<file path="config.mk">
export PLATFORM = asap7
export DESIGN_NAME = alu_operand_feeder
export DESIGN_NICKNAME = d
export VERILOG_FILES = /design/src/rtl/alu_operand_feeder.sv
export SDC_FILE = /design/constraint.sdc
export NUM_CORES = 1
export LEC_CHECK = 0
export ABC_AREA = 1
export BUFFER_PORTS_ARGS = -buffer_cell BUFx2_ASAP7_75t_R
export CORE_UTILIZATION = 45
export CORNER = BC
export DETAILED_ROUTE_END_ITERATION = 8
export GPL_TIMING_DRIVEN = 0
export PLACE_DENSITY = 0.68
export SKIP_CTS_REPAIR_TIMING = 1
export SLEW_MARGIN = 20
export SYNTH_ARGS = -nofsm -noshare
export SYNTH_HDL_FRONTEND = slang
export SYNTH_SLANG_ARGS = --single-unit
</file>
<file path="constraint.sdc">
# times in ps, capacitances in fF
create_clock -name clk -period 290 [get_ports clk]
set_input_delay 14.5 -clock clk [delete_from_list [all_inputs] [get_ports clk]]
set_output_delay 14.5 -clock clk [all_outputs]
set_load 0.5 [all_outputs]
</file>
<file path="src/rtl/alu_operand_feeder.sv">
// Operand FIFO in front of a combinational ALU, with a registered result stage and valid/ready on both sides.
// Defining ALU_FEEDER_STATS_EN adds a 32-bit op_count output counting consumed results.
module alu_operand_feeder #(
  parameter int WIDTH = 8,
  parameter int DEPTH = 4,
  localparam int AW = $clog2(DEPTH)
) (
  input  logic             clk,
  input  logic             rst_n,
  input  logic             in_valid,
  output logic             in_ready,
  input  logic [WIDTH-1:0] in_a,
  input  logic [WIDTH-1:0] in_b,
  output logic [WIDTH-1:0] alu_a,
  output logic [WIDTH-1:0] alu_b,
  input  logic [WIDTH-1:0] alu_result,
  output logic             out_valid,
  input  logic             out_ready,
  output logic [WIDTH-1:0] out_result,
  output logic [AW:0]      count
`ifdef ALU_FEEDER_STATS_EN
  ,
  output logic [31:0]      op_count
`endif
);

  localparam logic [AW:0] FULL_COUNT = (AW+1)'(DEPTH);

  logic [2*WIDTH-1:0] mem_reg [DEPTH];
  logic [AW-1:0]      wr_ptr_reg;
  logic [AW-1:0]      rd_ptr_reg;
  logic [AW:0]        count_reg;
  logic [AW:0]        count_next;
  logic               out_valid_reg;
  logic [WIDTH-1:0]   out_result_reg;
  logic               not_empty;
  logic               push;
  logic               cap;

  // in_ready looks only at registered occupancy, so out_ready never reaches it combinationally.
  assign not_empty = (count_reg != '0);
  assign in_ready  = (count_reg != FULL_COUNT);
  assign push      = in_valid & in_ready;
  assign cap       = not_empty & (!out_valid_reg | out_ready);

  assign {alu_a, alu_b} = not_empty ? mem_reg[rd_ptr_reg] : '0;

  assign out_valid  = out_valid_reg;
  assign out_result = out_result_reg;
  assign count      = count_reg;

  always_comb begin
    count_next = count_reg;
    if (push && !cap) begin
      count_next = count_reg + (AW+1)'(1);
    end else if (cap && !push) begin
      count_next = count_reg - (AW+1)'(1);
    end
  end

  // Storage carries no reset; the pointers and count alone decide which entries are live.
  always_ff @(posedge clk) begin
    if (rst_n && push) begin
      mem_reg[wr_ptr_reg] <= {in_a, in_b};
    end
  end

  always_ff @(posedge clk) begin
    if (!rst_n) begin
      wr_ptr_reg     <= '0;
      rd_ptr_reg     <= '0;
      count_reg      <= '0;
      out_valid_reg  <= 1'b0;
      out_result_reg <= '0;
    end else begin
      count_reg <= count_next;
      if (push) begin
        wr_ptr_reg <= wr_ptr_reg + AW'(1);
      end
      if (cap) begin
        rd_ptr_reg     <= rd_ptr_reg + AW'(1);
        out_result_reg <= alu_result;
        out_valid_reg  <= 1'b1;
      end else if (out_valid_reg && out_ready) begin
        out_valid_reg <= 1'b0;
      end
    end
  end

`ifdef ALU_FEEDER_STATS_EN
  logic [31:0] op_count_reg;

  always_ff @(posedge clk) begin
    if (!rst_n) begin
      op_count_reg <= '0;
    end else if (out_valid_reg && out_ready) begin
      op_count_reg <= op_count_reg + 32'd1;
    end
  end

  assign op_count = op_count_reg;
`endif

endmodule

</file>
=== Yosys cells after proc, flatten, opt, wreduce, memory -nomap -nowiden ===
Memories as Yosys holds them, arrays and structs flattened. A register that Yosys moved wholly into a read port is not among the register bits.
Index checks and enable logic that the tools add are counted.

* Multipliers: 0
* Shift operators: 0
* Divide/modulo/power cells: 0
* Add/sub/neg operators: 4
* Reduce and logical (&&, ||, !) cells: 10
* Equal/unequal tests: 1
* Mux-type cells: 9
* Bitwise logic cells: 3
* $lt $le $gt $ge: 0

{| class="wikitable"
|+ Operators with widths
! cell !! count
|-
| $mux W16 || 1
|-
| $mux W3 || 2
|-
| $add A2 B1 Y2 const B || 2
|-
| $logic_and A1 B1 Y1 || 4
|-
| $mux W1 || 4
|-
| $mux W2 || 2
|-
| $reduce_bool A2 Y1 || 2
|-
| $add A3 B1 Y3 const B || 1
|-
| $logic_not A1 Y1 || 3
|-
| $ne A3 B3 Y1 const B || 1
|-
| $reduce_bool A3 Y1 || 1
|-
| $sub A3 B1 Y3 const B || 1
|-
| $and A1 B1 Y1 || 2
|-
| $or A1 B1 Y1 || 1
|}

* Register bits: 16
* RAM bits: 64
* Output and inout port bits: 29
* Memory bits (read-only): 0
* Input port bits: 28
* Memories: 1
* Bits in latches: 0
* Logic and storage cells: 33

{| class="wikitable"
|+ Memories
! memory !! depth !! width !! rd ports !! clocked after Yosys merged registers in !! wr ports !! RTL line !! text
|-
| mem_reg || 4 || 16 || 1 || 1 || 1 || 29 || <nowiki>logic [2*WIDTH-1:0] mem_reg [DEPTH];</nowiki>
|}

=== Depth between registers and ports, before layout ===
Gate-level depths: netlist of run 1.

* Depth after elaboration: 6
* Depth in mapped cells: 9
* Gate-level depth less buffers: 7

=== Worst setup path before layout of run 1 ===
Ideal clock, no wire load.

* Kind: reg-to-reg
* From: reg count_reg[1] (netlist: count[1])
* To: mem mem_reg[1][8] (netlist name)
* Slack: 109.7 ps
* Clock period less this slack: 180.3 ps
* Stages on the path, launching flop included: 9
* Arrival time: 165.3 ps
* Setup time: 15.0 ps
* Path buffers: 1
* Path through: DFFHQNx1 -> NAND2x2 -> OAI21x1 -> NOR2x2 -> NAND2x2 -> INVx4 -> BUFx6f -> NOR2x1 -> AO21x2

* Word-level cells in the longest chain between the ends: 5

{| class="wikitable"
|+ Ends and longest elaborated chain
! item !! RTL line !! text
|-
| start, declared || 32 || <nowiki>logic [AW:0] count_reg;</nowiki>
|-
| start signal, assigned || 76 || <nowiki>count_reg <= count_next;</nowiki>
|-
| $ne A3 B3 Y1 || 42 || <nowiki>assign in_ready = (count_reg != FULL_COUNT);</nowiki>
|-
| $and A1 B1 Y1 || 43 || <nowiki>assign push = in_valid & in_ready;</nowiki>
|-
| $logic_and A1 B1 Y1 || 63 || <nowiki>if (rst_n && push) begin</nowiki>
|-
| $mux W1 || 63 ||
|-
| $mux W1 (implied by the code) || 64 || <nowiki>mem_reg[wr_ptr_reg] <= {in_a, in_b};</nowiki>
|-
| end, declared || 29 ||
|}

No other way between the ends.

=== Worst setup path in the final report of run 1 ===
* From: reg count_reg[2] (netlist: count[2])
* To: out alu_a[3]

* Word-level cells in the longest chain between the ends: 2

{| class="wikitable"
|+ Ends and longest elaborated chain
! item !! RTL line !! text
|-
| $reduce_bool A3 Y1 || 41 || <nowiki>assign not_empty = (count_reg != '0);</nowiki>
|-
| $mux W16 || 46 || <nowiki>assign {alu_a, alu_b} = not_empty ? mem_reg[rd_ptr_reg] : '0;</nowiki>
|-
| end, declared || 14 || <nowiki>output logic [WIDTH-1:0] alu_a,</nowiki>
|}

No other way between the ends.

==> impl_metrics.json, run 1 <==
{
  "yosysTopAreaCell": "DFFHQNx1",
  "rows": 40,
  "drtIter0Drc": 46,
  "setup_tns_ps": 0,
  "synth_top_cell_area_share_pct": 44.8,
  "power_mw": 2.32,
  "wl_per_cell_um": 1.86,
  "synth_xor_area_share_pct": 0.300,
  "rsz0062_at_grt": "false",
  "postPlaceCellArea_um2": 59.8,
  "worstSetupEndpointType": "primary output",
  "grt-ovfl-total": 0,
  "setup_viol": 0,
  "fp.coreArea_um2": 117,
  "synth_comb_area_leader": "compound AO/OA/AOI/OAI gates",
  "synth-seq-cells": 82,
  "dpl.hpwl_um": 737,
  "post_synth.cell_area_avg_um2": 0.134,
  "clock-sinks": 82,
  "routabilityCongestion": 0.557,
  "root_buffer": "BUFx4",
  "wl_um": 1120,
  "synthesis.area_um2": 53.4,
  "antenna_left": 0,
  "start_util_pct": 45.5,
  "cp_max_fo": 10,
  "tightest_slew_ps": 73.7,
  "fin_crit_ps": 253,
  "min_period_over_period_pct": 87.1,
  "cts_tree": "done",
  "final_common_cell": "BUFx2",
  "clock_latency_ps": 48,
  "numCtsBuffers": 9,
  "max_cap_viol_count": 0,
  "yosys.area_share.simple_pct": 16.9,
  "fmax_ghz": 3.96,
  "yosysSeqAreaShare_pct": 44.8,
  "clockBufferDepth": 2,
  "whs_ps": 7.40,
  "vdd.ir_drop.worst_uv": 13100,
  "synth_nets": 426,
  "nets": 548,
  "area_growth_pct": 23.5,
  "largest_reg_flops": 64,
  "grt_pass1_wl_um": 1750,
  "hold_path_class": "input pin to flip-flop",
  "synthAdderAreaFrac_pct": 0,
  "arrival_ps": 238,
  "yosys_warnings": 1,
  "clk_pin_slew_ps": 19,
  "critPathRequiredTime_ps": 276,
  "drc": 0,
  "drive_gt1_share_pct": 46.9,
  "io_buffers": 56,
  "final_cell_mix": "BUFx2, DFFHQNx1, AO21x1",
  "grt_usage_pct": 8.43,
  "vias": 3838,
  "relSlewSlack_pct": 77.0,
  "finalHoldViolCount": 0,
  "final_core_util_pct": 56.2,
  "syn_inst": 398,
  "crit_type": "flip-flop to primary output",
  "finalInstanceArea_um2": 65.9,
  "worstSetupStartpointType": "flip-flop",
  "power_density_nw_per_um2": 35200,
  "routed_via_density": 6.34,
  "ys_types": 23,
  "drv_slew": 0,
  "die_h_um": 12.9,
  "synth_area_leaders": "DFFHQNx1, OA21x2, AO21x1, NAND2x1, AOI21x1",
  "total_leakage_power_nw": 40.1,
  "firstDrtPassIters": 4,
  "num-fill-cells": 641,
  "skew_ps": 3.14,
  "die-area_um2": 166,
  "dieWidth_um": 12.9,
  "io_pins": 57,
  "outcome": "finished clean",
  "synth_compound_area_share_pct": 31.7,
  "antenna_cells": 0,
  "grt_pass1_vias": 3632,
  "htreeDepth": 3,
  "grt_max_degree": 14
}
## layer usage
metal,GRT usage (%),routed length [um],vias up
M1,-,-,1571
M2,18.3,451,2038
M3,16.3,531,194
M4,3.44,100,35
M5,3.48,40,0
M6,0,0,0
M7,0,0,-
## synth_stat cells (all sizes together)
cell / instances
AO21: 82
DFFHQN: 82
OA21: 66
NAND2: 59
NOR2: 27
BUF: 26
INV: 21
AOI21: 20
AND2: 5
OAI21: 4
AND3: 3
NAND3: 2
XNOR2: 1
## layout make-up
type	count	area [um^2]	area share [%]
clock inverters	2	0.146	0.221
well taps	80	2.33	3.54
flip-flops and latches	82	23.9	36.3
repair buffers	111	8.09	12.3
clock buffers	14	1.97	2.99
plain buffers	26	2.42	3.67
inverters	21	0.977	1.48
multi-input cells	269	26.1	39.5
## worst max-delay path: stages, from the launching register on
cell      delay, ps
DFFHQNx1         49
INVx2            22
NOR2x1           38
BUFx2            43
AOI21x1          17
BUFx2            16
## cell families (layout without fill, tap and decap cells)
kind of cell / Yosys count / count (layout)
flip-flops: 82 / 82
AO/OA/AOI/OAI: 172 / 172
XOR/XNOR: 1 / 1
AND/OR/NAND/NOR: 96 / 96
buffers and inverters: 47 / 174
## per-stage QoR
step | setup slack [ps] | instances
2_1_floorplan | 110 | 398
3_3_place_gp | 92.7 | 534
3_5_place_dp | 91.6 | 534
4_1_cts | 37.2 | 550
5_1_grt | 25.6 | 605
6_report | 37.3 | 605
## where the power goes
part / internal (mW) / switching [mW] / total [mW]
sequential: 0.799 / 0.137 / 0.936
combinational: 0.589 / 0.470 / 1.06
clock: 0.178 / 0.149 / 0.328
total: 1.57 / 0.756 / 2.32
## path summary, 6_finish.rpt
path / start / endpoint / slack, ps / cells after the start
setup / recovery: count[2]$_SDFFE_PN0P_ / alu_a[3] / 37 / 5
hold reg to reg: mem_reg[3][12]$_DFFE_PP_ / mem_reg[3][12]$_DFFE_PP_ / 45 / 2
setup reg to reg: count[1]$_SDFFE_PN0P_ / mem_reg[3][6]$_DFFE_PP_ / 92 / 6
hold / removal: in_a[0] / mem_reg[0][8]$_DFFE_PP_ / 7 / 4
(Power assumes the default switching activity.)
==> run 2: changes to the inputs <==
Settings changed: RECOVER_POWER from default to 50.
==> impl_metrics.json, run 2 (synthesized netlist as in run 1, its figures left out) <==
{
  "worstHoldEndpoint": "wr_ptr_reg[0]$_SDFFE_PN0P_",
  "drtIter0Drc": 46,
  "firstDrtPassIters": 4,
  "rows": 40,
  "finalNonFillerCells": 605,
  "io_buffers": 56,
  "post-place-cells": 534,
  "fp.coreArea_um2": 117,
  "total_leakage_power_nw": 39.0,
  "wl_m2_um": 444,
  "skew_ps": 3.23,
  "grt_pass1_wl_um": 1750,
  "seqPwrFrac_pct": 40.5,
  "rsz0062_at_grt": "false",
  "relSlewSlack_pct": 77.0,
  "outcome": "finished clean",
  "area_growth_pct": 22.1,
  "numCtsBuffers": 9,
  "largest_reg_flops": 64,
  "finalHoldViolCount": 0,
  "wl_m3_um": 532,
  "r2r_slack_ps": 63,
  "vias": 3854,
  "worst_r2r_path_depth": 9,
  "grt-ovfl-total": 0,
  "critPathRequiredTime_ps": 276,
  "cp_max_fo": 10,
  "clock_power_share_pct": 14.2,
  "die_h_um": 12.9,
  "p_int_mw": 1.56,
  "wl_um": 1130,
  "start_util_pct": 45.5,
  "grt_max_degree": 14,
  "worstSetupEndpointType": "primary output",
  "root_buffer": "BUFx4",
  "htreeDepth": 3,
  "cts_tree": "done",
  "routed_via_density": 6.37,
  "clockBufferDepth": 2,
  "drv_slew": 0,
  "drive_gt1_share_pct": 45.7,
  "whs_ps": 7.02,
  "fmax_ghz": 3.87,
  "clock-sinks": 82,
  "r2r-end": "mem_reg[1][7]$_DFFE_PP_",
  "arrival_ps": 244,
  "worstSetupStartpointType": "flip-flop",
  "min_path_cells": 5,
  "final_common_cell": "BUFx2",
  "final_core_util_pct": 55.6,
  "power_frac_comb_pct": 45.3,
  "tightest_slew_ps": 73.6,
  "nets": 548,
  "antenna_cells": 0,
  "io_pins": 57,
  "setup_tns_ps": 0,
  "routabilityCongestion": 0.557,
  "hold_path_class": "input pin to flip-flop",
  "crit_type": "flip-flop to primary output",
  "min_from": "in_valid",
  "clk_pin_slew_ps": 19,
  "clock_latency_ps": 48,
  "grt_pass1_vias": 3632,
  "die-area_um2": 166,
  "fin_crit_ps": 258,
  "swShare_pct": 32.5,
  "antenna_left": 0,
  "dpl.hpwl_um": 737,
  "final_cell_mix": "BUFx2, DFFHQNx1, AO21x1",
  "min_period_over_period_pct": 89.0,
  "drc": 0,
  "wl_m4_um": 105,
  "power.switching_mw": 0.749,
  "vdd.ir_drop.worst_uv": 13000,
  "grt_usage_pct": 8.43,
  "power_density_nw_per_um2": 35400,
  "setup_viol": 0,
  "dieWidth_um": 12.9,
  "wl_per_cell_um": 1.86,
  "max_cap_viol_count": 0,
  "power_mw": 2.31,
  "worstReg2RegStart": "count[0]$_SDFFE_PN0P_"
}
-- run 2: changes by cell type in the layout (fill, tap and decap cells not counted) --
cell | before | now
INVx4 | 1 | 0
AND2x2 | 3 | 5
NOR2x2 | 1 | 0
BUFx3 | 5 | 1
NAND2x1 | 54 | 58
INVx1 | 19 | 20
NOR2x1 | 26 | 27
NAND2x2 | 5 | 1
BUFx6f | 3 | 0
BUFx2 | 127 | 134
AND2x4 | 2 | 0
-- run 2: metal layers --
metal | part of all wire, % | GRT usage [%]
M6 | 0 | 0
M3 | 47 | 16.3
M2 | 39 | 18.3
M5 | 3.7 | 3.48
M4 | 9.3 | 3.44
M7 | 0 | 0
-- run 2: final cells by class --
class                   count  area [um^2]
fillers                   651         52.0
multi-input cells         269         25.7
flip-flops and latches     82         23.9
repair buffers            111         8.09
well taps                  80         2.33
plain buffers              26         2.14
clock buffers              14         1.97
inverters                  21        0.933
clock inverters             2        0.146
-- run 2: per-stage QoR --
stage	area [um^2]	worst slack, ps
floorplan	53.4	110
global placement	59.8	92.7
detailed placement	59.8	91.6
CTS	61.9	37.2
global route	65.2	20.7
finish	65.2	31.9
-- run 2: how the worst max path moves through the flow --
stage / from / end / depth (start not counted)
finish: count[0]$_SDFFE_PN0P_ / alu_a[3] / 6
global route: count[0]$_SDFFE_PN0P_ / alu_a[3] / 6
CTS: count[2]$_SDFFE_PN0P_ / alu_a[3] / 5
detailed placement: count[2]$_SDFFE_PN0P_ / alu_a[3] / 5
global placement: count[2]$_SDFFE_PN0P_ / alu_a[3] / 5
floorplan: count[1]$_SDFFE_PN0P_ / mem_reg[1][8]$_DFFE_PP_ / 8
-- run 2: critical path: stages (launching register included) --
cell and delay (ps):
DFFHQNx1 36, BUFx2 22, NAND2x1 20, NOR2x1 36
BUFx2 43, AOI21x1 16, BUFx2 16
-- run 2: power by group through the flow --
| stage | registers [mW] | logic [mW] | clock network [mW] |
|---|---|---|---|
| finish | 0.933 | 1.04 | 0.328 |
| global route | 0.944 | 1.10 | 0.345 |
| CTS | 0.935 | 1.04 | 0.331 |
| detailed placement | 0.954 | 1.04 | 0 |
| global placement | 0.951 | 1.03 | 0 |
| floorplan | 0.940 | 0.838 | 0 |
